**config.mk**
```make
export PLATFORM = ihp-sg13g2
export DESIGN_NAME = modulo_fsm_controle_flat
export DESIGN_NICKNAME = d
export VERILOG_FILES = /design/src/rtl/modulo_fsm_controle_pkg.sv /design/src/rtl/modulo_fsm_controle_if.sv /design/src/rtl/modulo_debounce.sv /design/src/rtl/modulo_fsm_controle.sv /design/src/flat_wrapper.sv
export SDC_FILE = /design/constraint.sdc
export NUM_CORES = 1
export LEC_CHECK = 0
export BUFFER_PORTS_ARGS = -buffer_cell sg13g2_buf_4
export CAP_MARGIN = 40
export CORE_MARGIN = 17
export CORE_UTILIZATION = 50
export DETAILED_ROUTE_END_ITERATION = 8
export GPL_TIMING_DRIVEN = 0
export HOLD_SLACK_MARGIN = 0.03
export PLACE_DENSITY = 0.69
export SLEW_MARGIN = 15
export SYNTH_ARGS = -nofsm -noshare
export SYNTH_HDL_FRONTEND = slang
export SYNTH_HIERARCHICAL = 1
export SYNTH_SLANG_ARGS = --single-unit
```
**constraint.sdc**
```tcl
create_clock -name clk -period 1.28 [get_ports clk]
set_clock_uncertainty 0.15 [all_clocks]
set_input_delay 0 -clock clk [delete_from_list [all_inputs] [get_ports clk]]
set_output_delay 0 -clock clk [all_outputs]
set_load 0.02 [all_outputs]
```
**src/rtl/modulo_fsm_controle_pkg.sv**
```systemverilog
// Shared definitions for the control FSM and the downstream RGB selector:
// state codes, default timing constants and a counter-width helper.
package modulo_fsm_controle_pkg;

  typedef enum logic [1:0] {
    ST_IDLE    = 2'b00,
    ST_ARMING  = 2'b01,
    ST_MONITOR = 2'b10,
    ST_HALT    = 2'b11
  } state_t;

  // Defaults sized for a 50 MHz clock
  localparam int unsigned DEF_DEB_CYCLES     = 500000;
  localparam int unsigned DEF_ARM_CYCLES     = 50000000;
  localparam int unsigned DEF_TIMEOUT_CYCLES = 150000000;
  localparam int unsigned DEF_CNT_W          = 28;

  // Bits needed for a counter that runs from 0 up to n-1
  function automatic int cnt_bits(input int unsigned n);
    return (n > 1) ? $clog2(n) : 1;
  endfunction

endpackage

```
**src/rtl/modulo_fsm_controle_if.sv**
```systemverilog
// Raw inputs and conditioned status outputs of the control FSM.
// The slave side is the FSM itself; the master side drives the raw inputs
// and consumes the state code and flags.
interface modulo_fsm_controle_if;

  logic       bt_in;
  logic       po_in;
  logic [1:0] std;
  logic       bt;
  logic       po;
  logic       at;

  modport master (
    output bt_in,
    output po_in,
    input  std,
    input  bt,
    input  po,
    input  at
  );

  modport slave (
    input  bt_in,
    input  po_in,
    output std,
    output bt,
    output po,
    output at
  );

endinterface

```
**src/rtl/modulo_debounce.sv**
```systemverilog
// Two-flop synchroniser followed by a stability counter: the output level
// only follows the synchronised input after it has disagreed with the
// output for DEB_CYCLES consecutive clocks.
module modulo_debounce
  import modulo_fsm_controle_pkg::*;
#(
  parameter int unsigned DEB_CYCLES = DEF_DEB_CYCLES
) (
  input  logic clk,
  input  logic reset,
  input  logic din,
  output logic dout
);

  localparam int DW = cnt_bits(DEB_CYCLES);
  localparam logic [DW-1:0] DEB_LAST = DW'(DEB_CYCLES - 1);

  logic          sync1;
  logic          sync2;
  logic [DW-1:0] cnt;

  // Bring the asynchronous input into the clk domain
  always_ff @(posedge clk or posedge reset) begin
    if (reset) begin
      sync1 <= 1'b0;
      sync2 <= 1'b0;
    end else begin
      sync1 <= din;
      sync2 <= sync1;
    end
  end

  // Count clocks of disagreement; flip the output once the count is complete
  always_ff @(posedge clk or posedge reset) begin
    if (reset) begin
      cnt  <= '0;
      dout <= 1'b0;
    end else if (sync2 == dout) begin
      cnt <= '0;
    end else if (cnt == DEB_LAST) begin
      dout <= ~dout;
      cnt  <= '0;
    end else begin
      cnt <= cnt + DW'(1);
    end
  end

endmodule

```
**src/rtl/modulo_fsm_controle.sv**
```systemverilog
// Control FSM feeding the RGB output selector. Conditions the button and
// presence-sensor inputs, sequences IDLE -> ARMING -> MONITOR -> HALT on
// button presses, and raises a sticky alarm when the sensor stays active
// too long in MONITOR. All outputs come straight from flops.
module modulo_fsm_controle
  import modulo_fsm_controle_pkg::*;
#(
  parameter int unsigned DEB_CYCLES     = DEF_DEB_CYCLES,
  parameter int unsigned ARM_CYCLES     = DEF_ARM_CYCLES,
  parameter int unsigned TIMEOUT_CYCLES = DEF_TIMEOUT_CYCLES,
  parameter int unsigned CNT_W          = DEF_CNT_W
) (
  input  logic                 clk,
  input  logic                 reset,
  modulo_fsm_controle_if.slave bus
);

  localparam logic [CNT_W-1:0] ARM_LAST     = CNT_W'(ARM_CYCLES - 1);
  localparam logic [CNT_W-1:0] TIMEOUT_LAST = CNT_W'(TIMEOUT_CYCLES - 1);

  logic             bt_db;
  logic             bt_q;
  logic             press;
  logic             po_s1;
  logic             po_s2;
  state_t           state;
  state_t           state_next;
  logic [CNT_W-1:0] cnt;
  logic [CNT_W-1:0] cnt_next;
  logic             at_q;
  logic             at_next;

  modulo_debounce #(
    .DEB_CYCLES (DEB_CYCLES)
  ) u_bt_debounce (
    .clk   (clk),
    .reset (reset),
    .din   (bus.bt_in),
    .dout  (bt_db)
  );

  // Sensor needs synchronising only; it is not debounced
  always_ff @(posedge clk or posedge reset) begin
    if (reset) begin
      po_s1 <= 1'b0;
      po_s2 <= 1'b0;
    end else begin
      po_s1 <= bus.po_in;
      po_s2 <= po_s1;
    end
  end

  // One-clock press pulse on the rising edge of the debounced button
  always_ff @(posedge clk or posedge reset) begin
    if (reset) begin
      bt_q  <= 1'b0;
      press <= 1'b0;
    end else begin
      bt_q  <= bt_db;
      press <= bt_db & ~bt_q;
    end
  end

  // State, shared phase counter and alarm flag
  always_ff @(posedge clk or posedge reset) begin
    if (reset) begin
      state <= ST_IDLE;
      cnt   <= '0;
      at_q  <= 1'b0;
    end else begin
      state <= state_next;
      cnt   <= cnt_next;
      at_q  <= at_next;
    end
  end

  // Next state; a press always wins over expiry or timeout in the same cycle
  always_comb begin
    state_next = state;
    cnt_next   = cnt;
    at_next    = at_q;
    case (state)
      ST_IDLE: begin
        cnt_next = '0;
        at_next  = 1'b0;
        if (press) begin
          state_next = ST_ARMING;
        end
      end
      ST_ARMING: begin
        at_next = 1'b0;
        if (press) begin
          state_next = ST_IDLE;
          cnt_next   = '0;
        end else if (cnt == ARM_LAST) begin
          state_next = ST_MONITOR;
          cnt_next   = '0;
        end else begin
          cnt_next = cnt + CNT_W'(1);
        end
      end
      ST_MONITOR: begin
        if (press) begin
          state_next = ST_HALT;
          cnt_next   = '0;
          at_next    = 1'b0;
        end else if (!po_s2) begin
          cnt_next = '0;
        end else if (cnt == TIMEOUT_LAST) begin
          at_next = 1'b1;
        end else begin
          cnt_next = cnt + CNT_W'(1);
        end
      end
      ST_HALT: begin
        cnt_next = '0;
        at_next  = 1'b0;
        if (press) begin
          state_next = ST_IDLE;
        end
      end
      default: begin
        state_next = ST_IDLE;
        cnt_next   = '0;
        at_next    = 1'b0;
      end
    endcase
  end

  // Outputs are the registers themselves, so there is no decode delay
  always_comb begin
    bus.std = state;
    bus.bt  = bt_db;
    bus.po  = po_s2;
    bus.at  = at_q;
  end

endmodule

```
**src/flat_wrapper.sv**
```systemverilog
// flat-port wrapper written by rule: the top's interface ports become plain ports
module modulo_fsm_controle_flat import modulo_fsm_controle_pkg::*;
#(
  parameter int unsigned DEB_CYCLES     = DEF_DEB_CYCLES,
  parameter int unsigned ARM_CYCLES     = DEF_ARM_CYCLES,
  parameter int unsigned TIMEOUT_CYCLES = DEF_TIMEOUT_CYCLES,
  parameter int unsigned CNT_W          = DEF_CNT_W
)
  (clk, reset, bus_bt_in, bus_po_in, bus_std, bus_bt, bus_po, bus_at);
  modulo_fsm_controle_if bus_i ();
  input  logic clk;
  input  logic reset;
  input wire logic [$bits(bus_i.bt_in)-1:0] bus_bt_in;
  input wire logic [$bits(bus_i.po_in)-1:0] bus_po_in;
  output wire logic [$bits(bus_i.std)-1:0] bus_std;
  output wire logic [$bits(bus_i.bt)-1:0] bus_bt;
  output wire logic [$bits(bus_i.po)-1:0] bus_po;
  output wire logic [$bits(bus_i.at)-1:0] bus_at;
  assign bus_i.bt_in = bus_bt_in;
  assign bus_i.po_in = bus_po_in;
  assign bus_std = bus_i.std;
  assign bus_bt = bus_i.bt;
  assign bus_po = bus_i.po;
  assign bus_at = bus_i.at;
  modulo_fsm_controle #(.DEB_CYCLES(DEB_CYCLES), .ARM_CYCLES(ARM_CYCLES), .TIMEOUT_CYCLES(TIMEOUT_CYCLES), .CNT_W(CNT_W)) u_core (.clk(clk), .reset(reset), .bus(bus_i));
endmodule
```
==> reports/results.txt, run 1 <==
status: finished with violations
violated checks: fanout limit, setup timing
CP arrival: 1540 ps
initial antenna violation count: 0
Post-synth top flop: dfrbpq_1
Die X: 135 um
Setup Crit Path Kind: register to register
number of I/O pins: 9
R2R cell count: 8
Multi-input gate area: 2260 um2
number of library cell types mapped by synthesis: 32
CTS Buffer Depth: 2
Max Cap Viol: 0
sequential area share after synthesis: 54.7%
wire per inst: 22.0 um
area grow syn2layout: 28.7%
min setup slack post-route: -193 ps
min cycle time layout: 1470 ps
reg2reg end: u_core/cnt[25]
final hold violations: 0
Peak Freq: 679 MHz
Lkg Pwr: 0.250 uW
routed length on Metal4: 316 um
synth warn: 5
GRT Overall Usage: 6.82%
HP Start: u_core/po_s1
fin nets: 386
Mapped Nets: 285
pre-CTS WS: -533 ps
# clock sinks: 57
# DRC: 0
Slew Limit Fails: 0
CTS root buffer: buf_4
max-fanout violation count: 1
Sw Pwr: 611 uW
Clk pwr share: 38.9%
share of cells above drive strength 1: 24.1%
CP Capture Type: register
grt ovf: 0
antenna-violating nets left: 0
Detailed Route WL: 8.71 mm
part of the power in registers: 59.4%
CP max FO: 8
hold_ws: 44.8 ps
flop-to-flop setup slack: -190 ps
TritonCTS buffer count: 17
Iter 0 DRT Violations: 140
Core Box Area: 9860 um2
DIE AREA: 18200 um2
flops & latches, synth: 57
Rel. slew slack: 90.0%
first drt pass iteration count: 4
CP Launch Type: register
PwrDens: 623 nW/um2
via count: 2357
initial core utilization: 51.7%
H-tree Lvls: 4
TritonCTS clock tree: done
Synth Instances: 281
Hold EP: u_core/bus.po
main area contributors after synthesis: dfrbpq_1, xor2_1, nor2_1
post-synth top area share: 54.7%
Final Wtd Congestion: 0.436
Die Y: 135 um
Port Buf Inserts: 8
Final setup viols: 27
Mapped Avg Cell Area: 18.2 um2
worst min-delay path class: register to register
post-layout util: 66.6%
Max VDD drop: 5.52 mV
largest net degree at the start of global routing: 17
CP required: 1340 ps
Tcrit/Tclk final: 115%
RSZ-0062 raised after global routing: true
Sw Ratio: 14.9%
TNS Setup: -3250 ps
worst r2r src: u_core/cnt[24]
first-pass GRT wire length: 13.8 mm
vias in the first global route: 2325
routed wl Metal3: 3.18 mm
Commonest cells post-synth: dfrbpq_1, nor2_1, xor2_1
post-DP HPWL: 5.26 mm
Worst Tran Pin Value: 250 ps
Post-Syn Area: 5100 um2
worst hold path stage count: 0
clk slew on worst S/H paths: 30 ps
antenna cells: 0
DRT Metal2 WL: 5.21 mm
register area: 2830 um2
top-count cell post-synth: dfrbpq_1
tap cells: 0
Combinational Power Share: 1.7%
dominant cell type by area after synthesis: dfrbpq_1
post-DR vias/cell: 5.97
row cnt: 26
Clock Latency Late Sink: 330 ps
number of fill cells: 459
Internal: 3480 uW
total power: 4090 uW
[kinds of logic (layout without fill, tap and decap cells)]
family | after synthesis | in the layout | share of synthesized area (%)
buffers and inverters | 21 | 135 | 3.13
xor gates and xnor gates | 39 | 39 | 11.1
AOI/OAI and AO/OA | 19 | 19 | 3.52
and+or+nand+nor | 143 | 143 | 26.8
muxes | 2 | 2 | 0.711
DFF | 57 | 57 | 54.7
[worst max path at each step]
stage                   startpoint             end  slack (ps)  depth (start not counted)
floorplan           u_core/cnt[10]  u_core/cnt[12]         -50                          6
global placement     u_core/cnt[5]  u_core/cnt[12]        -280                          6
detailed placement   u_core/cnt[5]  u_core/cnt[15]        -530                          7
CTS                  u_core/cnt[3]  u_core/cnt[15]        -170                          9
global route         u_core/cnt[5]  u_core/cnt[25]        -240                          8
finish              u_core/cnt[24]  u_core/cnt[25]        -190                          8
[power groups by stage]
stage	sequential, uW	clock, uW	combinational, uW
after global placement	2450	0	44.3
after CTS	2430	1610	63.7
final	2430	1590	68.8
after global routing	2430	1710	76.2
after floorplan	2450	0	27.8
after detailed placement	2450	0	52.8
[placed cells by master (no fill, tap or decap), types with 2 or more instances in the layout]
| cell | count |
|---|---|
| and2_1 | 6 |
| buf_8 | 21 |
| xor2_1 | 21 |
| dfrbpq_2 | 21 |
| nand2b_1 | 2 |
| o21ai_1 | 10 |
| inv_1 | 19 |
| buf_1 | 66 |
| buf_4 | 12 |
| dfrbpq_1 | 36 |
| nor2_1 | 35 |
| a21oi_2 | 2 |
| dlygate4sd3_1 | 5 |
| a21oi_1 | 4 |
| and3_1 | 4 |
| or3_1 | 3 |
| xnor2_1 | 18 |
| and4_1 | 3 |
| nand4_1 | 16 |
| nor3_2 | 2 |
| nand2_1 | 15 |
| nor3_1 | 5 |
| a22oi_1 | 2 |
| nor4_1 | 3 |
| nand3_1 | 12 |
| nor2b_1 | 7 |
| or4_1 | 3 |
| nor2_2 | 11 |
| buf_2 | 11 |
| nor4_2 | 8 |
| mux2_1 | 2 |
[flip-flops by register name (all words and copies together) (netlist names)]
signal                      flops
u_core/bt_q                     1
u_core/u_bt_debounce/sync2      1
u_core/bus.at                   1
u_core/cnt                     28
u_core/press                    1
u_core/bus.std                  2
u_core/u_bt_debounce/dout       1
u_core/u_bt_debounce/sync1      1
u_core/po_s1                    1
u_core/bus.po                   1
u_core/u_bt_debounce/cnt       19
[critical path, stage by stage (launching register included)]
cell and delay, ps:
dfrbpq_2 190, or4_1 230, or3_1 170, or4_1 200, a22oi_1 110, buf_2 120, buf_8 80, buf_16 70
nor2_2 20
[per-layer routing]
layer / vias up / GRT usage (%) / share of wire (%)
Metal5: - / 0 / 0
Metal4: 0 / 0 / 3.6
Metal2: 1066 / 18.6 / 60
Metal3: 60 / 9.76 / 37
Metal1: 1231 / - / -
[layout make-up]
| cell class | instances | area share [%] |
|---|---|---|
| Clock buffer | 25 | 6.85 |
| Timing Repair Buffer | 82 | 12.4 |
| Inverter | 12 | 0.995 |
| Sequential cell | 57 | 43.1 |
| Multi-Input combinational cell | 203 | 34.4 |
| Buffer | 9 | 1.66 |
| Clock inverter | 7 | 0.580 |
[metrics by stage]
step | instances | instance area [um2]
6_report | 395 | 6560
5_1_grt | 395 | 6560
4_1_cts | 369 | 6300
3_5_place_dp | 303 | 5320
3_3_place_gp | 289 | 5220
2_1_floorplan | 281 | 5110
[repair_timing]
item / CTS / global route
pin swaps: 20 / 26
gates resized for setup: 38 / 19
hold endpoints to repair: 12 / 0
setup endpoints to repair: 39 / 37
hold buffers: 5 / 0
setup buffers: 31 / 29
Note: power is estimated with default switching activity, not from simulation.
==> inputs of run 2 (changes only) <==
Settings changed: SKIP_CTS_REPAIR_TIMING from default to 1.
==> reports/results.txt, run 2 (synthesis results as in run 1) <==
status: finished with violations
violated checks: fanout limit, setup timing
antenna cells: 0
Port Buf Inserts: 8
Area after DPL: 5320 um2
crit-path cells: nand4_1 > buf_4 > or3_1 > or4_1 > a22oi_1 > buf_2 > buf_8 > buf_16 > nor2_2
min setup slack post-route: -229 ps
RSZ-0062 raised after global routing: true
register area: 2820 um2
TNS Setup: -3920 ps
Die Y: 135 um
Setup Crit Path Kind: register to register
PwrDens: 627 nW/um2
Clock Latency Late Sink: 330 ps
largest net degree at the start of global routing: 17
min cycle time layout: 1510 ps
CP arrival: 1570 ps
Core Box Area: 9860 um2
Worst Tran Pin Value: 256 ps
Detailed Route WL: 8.54 mm
CP required: 1340 ps
Multi-input gate area: 2240 um2
post-layout util: 66.0%
vias in the first global route: 2152
CTS Buffer Depth: 2
CP max FO: 8
CP Launch Type: register
number of I/O pins: 9
placed cells: 303
Max Cap Viol: 0
TritonCTS buffer count: 17
CP Capture Point: u_core/cnt[25]
Tcrit/Tclk final: 118%
tap cells: 0
post-DR vias/cell: 5.96
CP Capture Type: register
Rel. slew slack: 89.8%
wire per inst: 21.8 um
cell with the largest stage delay on the worst path: or4_1
CTS root buffer: buf_4
initial core utilization: 51.7%
share of cells above drive strength 1: 22.3%
Final setup viols: 26
max-fanout violation count: 1
commonest non-fill, non-tap cell in the layout: buf_1
worst r2r src: u_core/cnt[1]
clk slew on worst S/H paths: 30 ps
initial antenna violation count: 0
worst min-delay path class: register to register
max FFs per register: 28
most frequent cells in the layout: buf_1, dfrbpq_1, nor2_1
Lkg Pwr: 0.254 uW
antenna-violating nets left: 0
Slew Limit Fails: 0
R2R cell count: 9
Peak Freq: 663 MHz
Final Wtd Congestion: 0.436
row cnt: 26
Max VDD drop: 7.65 mV
flop-to-flop setup slack: -230 ps
via count: 2330
GRT Overall Usage: 6.36%
# DRC: 0
number of fill cells: 458
TritonCTS clock tree: done
post-DP HPWL: 5.26 mm
reg2reg end: u_core/cnt[25]
final hold violations: 0
Crit path largest cell delay: 230 ps
Non-Filler Instances: 391
fin nets: 382
Die X: 135 um
first-pass GRT wire length: 12.9 mm
Iter 0 DRT Violations: 150
design area: 6510 um2
CP startpoint: u_core/cnt[1]
# clock sinks: 57
H-tree Lvls: 4
Top reg by flops: u_core/cnt
DIE AREA: 18200 um2
grt ovf: 0
first drt pass iteration count: 4
area grow syn2layout: 27.6%
[run 2: routing by layer]
metal | track usage [%] | up-vias | routed length (um)
Metal5 | 0 | - | 0
Metal4 | 0 | 0 | 185
Metal3 | 9.01 | 46 | 3180
Metal2 | 17.4 | 1061 | 5170
Metal1 | - | 1223 | -
[run 2: worst min path at each step]
stage / startpoint / end / slack [ps] / depth (start not counted)
4_1_cts: bus_bt_in / u_core/u_bt_debounce/sync1 / -410 / 1
2_1_floorplan: bus_po_in / u_core/po_s1 / -120 / 0
5_1_grt: u_core/u_bt_debounce/sync1 / u_core/u_bt_debounce/sync2 / 50 / 0
6_report: u_core/po_s1 / u_core/bus.po / 40 / 0
3_3_place_gp: bus_bt_in / u_core/u_bt_debounce/sync1 / -60 / 1
3_5_place_dp: bus_bt_in / u_core/u_bt_debounce/sync1 / -60 / 1
[run 2: metrics by stage]
step	power, uW	setup slack, ps	hold slack, ps
2_1_floorplan	2480	-49.2	-118
3_3_place_gp	2490	-277	-58.4
3_5_place_dp	2500	-533	-57.7
4_1_cts	4090	-539	-407
5_1_grt	4220	-329	54.0
6_report	4090	-229	44.7
[run 2: where the power goes]
part,internal (uW),switching [uW]
sequential,2420,7.63
clock,1030,564
combinational,26.3,39.2
[run 2: area by class of cell]
| cell class | instances | share of cell area, % |
|---|---|---|
| buffer | 8 | 1.56 |
| clock buffer | 25 | 6.91 |
| clock inverter | 7 | 0.585 |
| inverter | 12 | 1.00 |
| multi-input combinational | 203 | 34.4 |
| sequential | 57 | 43.4 |
| timing repair buffer | 79 | 12.2 |
[run 2: critical path: cells and delay by family, from the launching register on]
family | cells | cell delay [ps]
AO/OA/AOI/OAI | 1 | 90
buffers and inverters | 4 | 400
flip-flops | 1 | 190
AND/OR/NAND/NOR | 4 | 540
==> inputs of run 3 (changes only) <==
Settings changed: RECOVER_POWER from default to 100.
Clock period 1.28 ns to 1.3 ns, I/O delays scaled along.
==> reports/results.txt, run 3 (synthesis results as in run 1) <==
status: finished with violations
violated checks: fanout limit, setup timing
largest net degree at the start of global routing: 17
pre-CTS WS: -507 ps
clk slew on worst S/H paths: 30 ps
Clock Latency Late Sink: 330 ps
Max Cap Viol: 0
DIE AREA: 18200 um2
Setup Crit Path Kind: register to register
HP Start: u_core/po_s1
worst r2r src: u_core/cnt[5]
vias in the first global route: 2134
most frequent cells in the layout: buf_1, dfrbpq_1, nor2_1
H-tree Lvls: 4
hold_ws: 43.3 ps
share of cells above drive strength 1: 19.4%
PwrDens: 625 nW/um2
wire per inst: 22.2 um
Final setup viols: 28
worst min-delay path class: register to register
RSZ-0062 raised after global routing: true
CP startpoint: u_core/cnt[5]
CP Capture Type: register
Top reg by flops: u_core/cnt
area grow syn2layout: 25.0%
Peak Freq: 633 MHz
GRT Overall Usage: 6.43%
Max VDD drop: 6.15 mV
CTS root buffer: buf_4
fin nets: 368
CP arrival: 1640 ps
initial antenna violation count: 0
grt ovf: 0
Die X: 135 um
TritonCTS clock tree: done
Worst Tran Pin Value: 338 ps
via count: 2235
Iter 0 DRT Violations: 124
initial core utilization: 51.7%
CP Launch Type: register
CTS Buffer Depth: 2
commonest non-fill, non-tap cell in the layout: buf_1
Lkg Pwr: 0.261 uW
# DRC: 0
CP required: 1360 ps
number of I/O pins: 9
max FFs per register: 28
first-pass GRT wire length: 12.9 mm
post-DP HPWL: 5.40 mm
# clock sinks: 57
post-DR vias/cell: 5.94
max-fanout violation count: 1
Tcrit/Tclk final: 121%
Core Box Area: 9860 um2
min setup slack post-route: -279 ps
CP max FO: 4
final hold violations: 0
Non-Filler Instances: 376
Detailed Route WL: 8.36 mm
tap cells: 0
first drt pass iteration count: 4
antenna cells: 0
antenna-violating nets left: 0
Rel. slew slack: 86.5%
TritonCTS buffer count: 17
Port Buf Inserts: 8
placed cells: 304
row cnt: 26
Slew Limit Fails: 0
Die Y: 135 um
Final Wtd Congestion: 0.463
min cycle time layout: 1580 ps
run 3: changes by cell type in the layout (fill, tap and decap cells not counted), sizes merged:
cell and delta:
buf -18, dlygate4sd2 +3
run 3: path summary, 6_finish.rpt:
path                                          endpoint  slack, ps  depth (start not counted)
max                                     u_core/cnt[22]       -280                          9
min                                      u_core/bus.po         40                          0
max reg2reg                             u_core/cnt[22]       -280                          9
min reg2reg                              u_core/bus.po         40                          0
max in group asynchronous               u_core/cnt[10]        210                          5
min in group asynchronous  u_core/u_bt_debounce/cnt[9]        370                          4
run 3: area by class of cell:
type | instances | area [um2]
timing repair buffer | 64 | 682
clock buffer | 24 | 443
sequential | 57 | 2820
buffer | 9 | 122
fill | 455 | 3480
clock inverter | 7 | 38.1
inverter | 12 | 65.3
multi-input combinational | 203 | 2210
run 3: stage by stage:
step                instance area (um2)  util [%]  setup TNS, ps  power (uW)
floorplan                          5110         -           -273        2440
global placement                   5220      53.0          -3460        2460
detailed placement                 5330      54.1          -6880        2460
CTS                                5810      58.9          -7140        4000
global route                       6380      64.7          -6920        4110
finish                             6380      64.7          -4920        3990
run 3: report_power, final:
part	switching (uW)	internal, uW
Sequential	7.91	2390
Clock	533	1000
Combinational	36.4	22.8
Total	577	3410
run 3: layer usage:
metal / up-vias / GRT usage (%) / routed length, um
Metal4: 0 / 0 / 144
Metal5: - / 0 / 0
Metal2: 1016 / 15.8 / 4600
Metal1: 1183 / - / -
Metal3: 36 / 10.5 / 3610
run 3: worst max-delay path, stage by stage, from the launching register on:
cell      delay [ps]
dfrbpq_2         200
nand3_1          180
buf_1            120
or3_1            160
or4_1            220
a22oi_1          120
buf_2            130
buf_8             80
buf_2             80
nor2_2            30
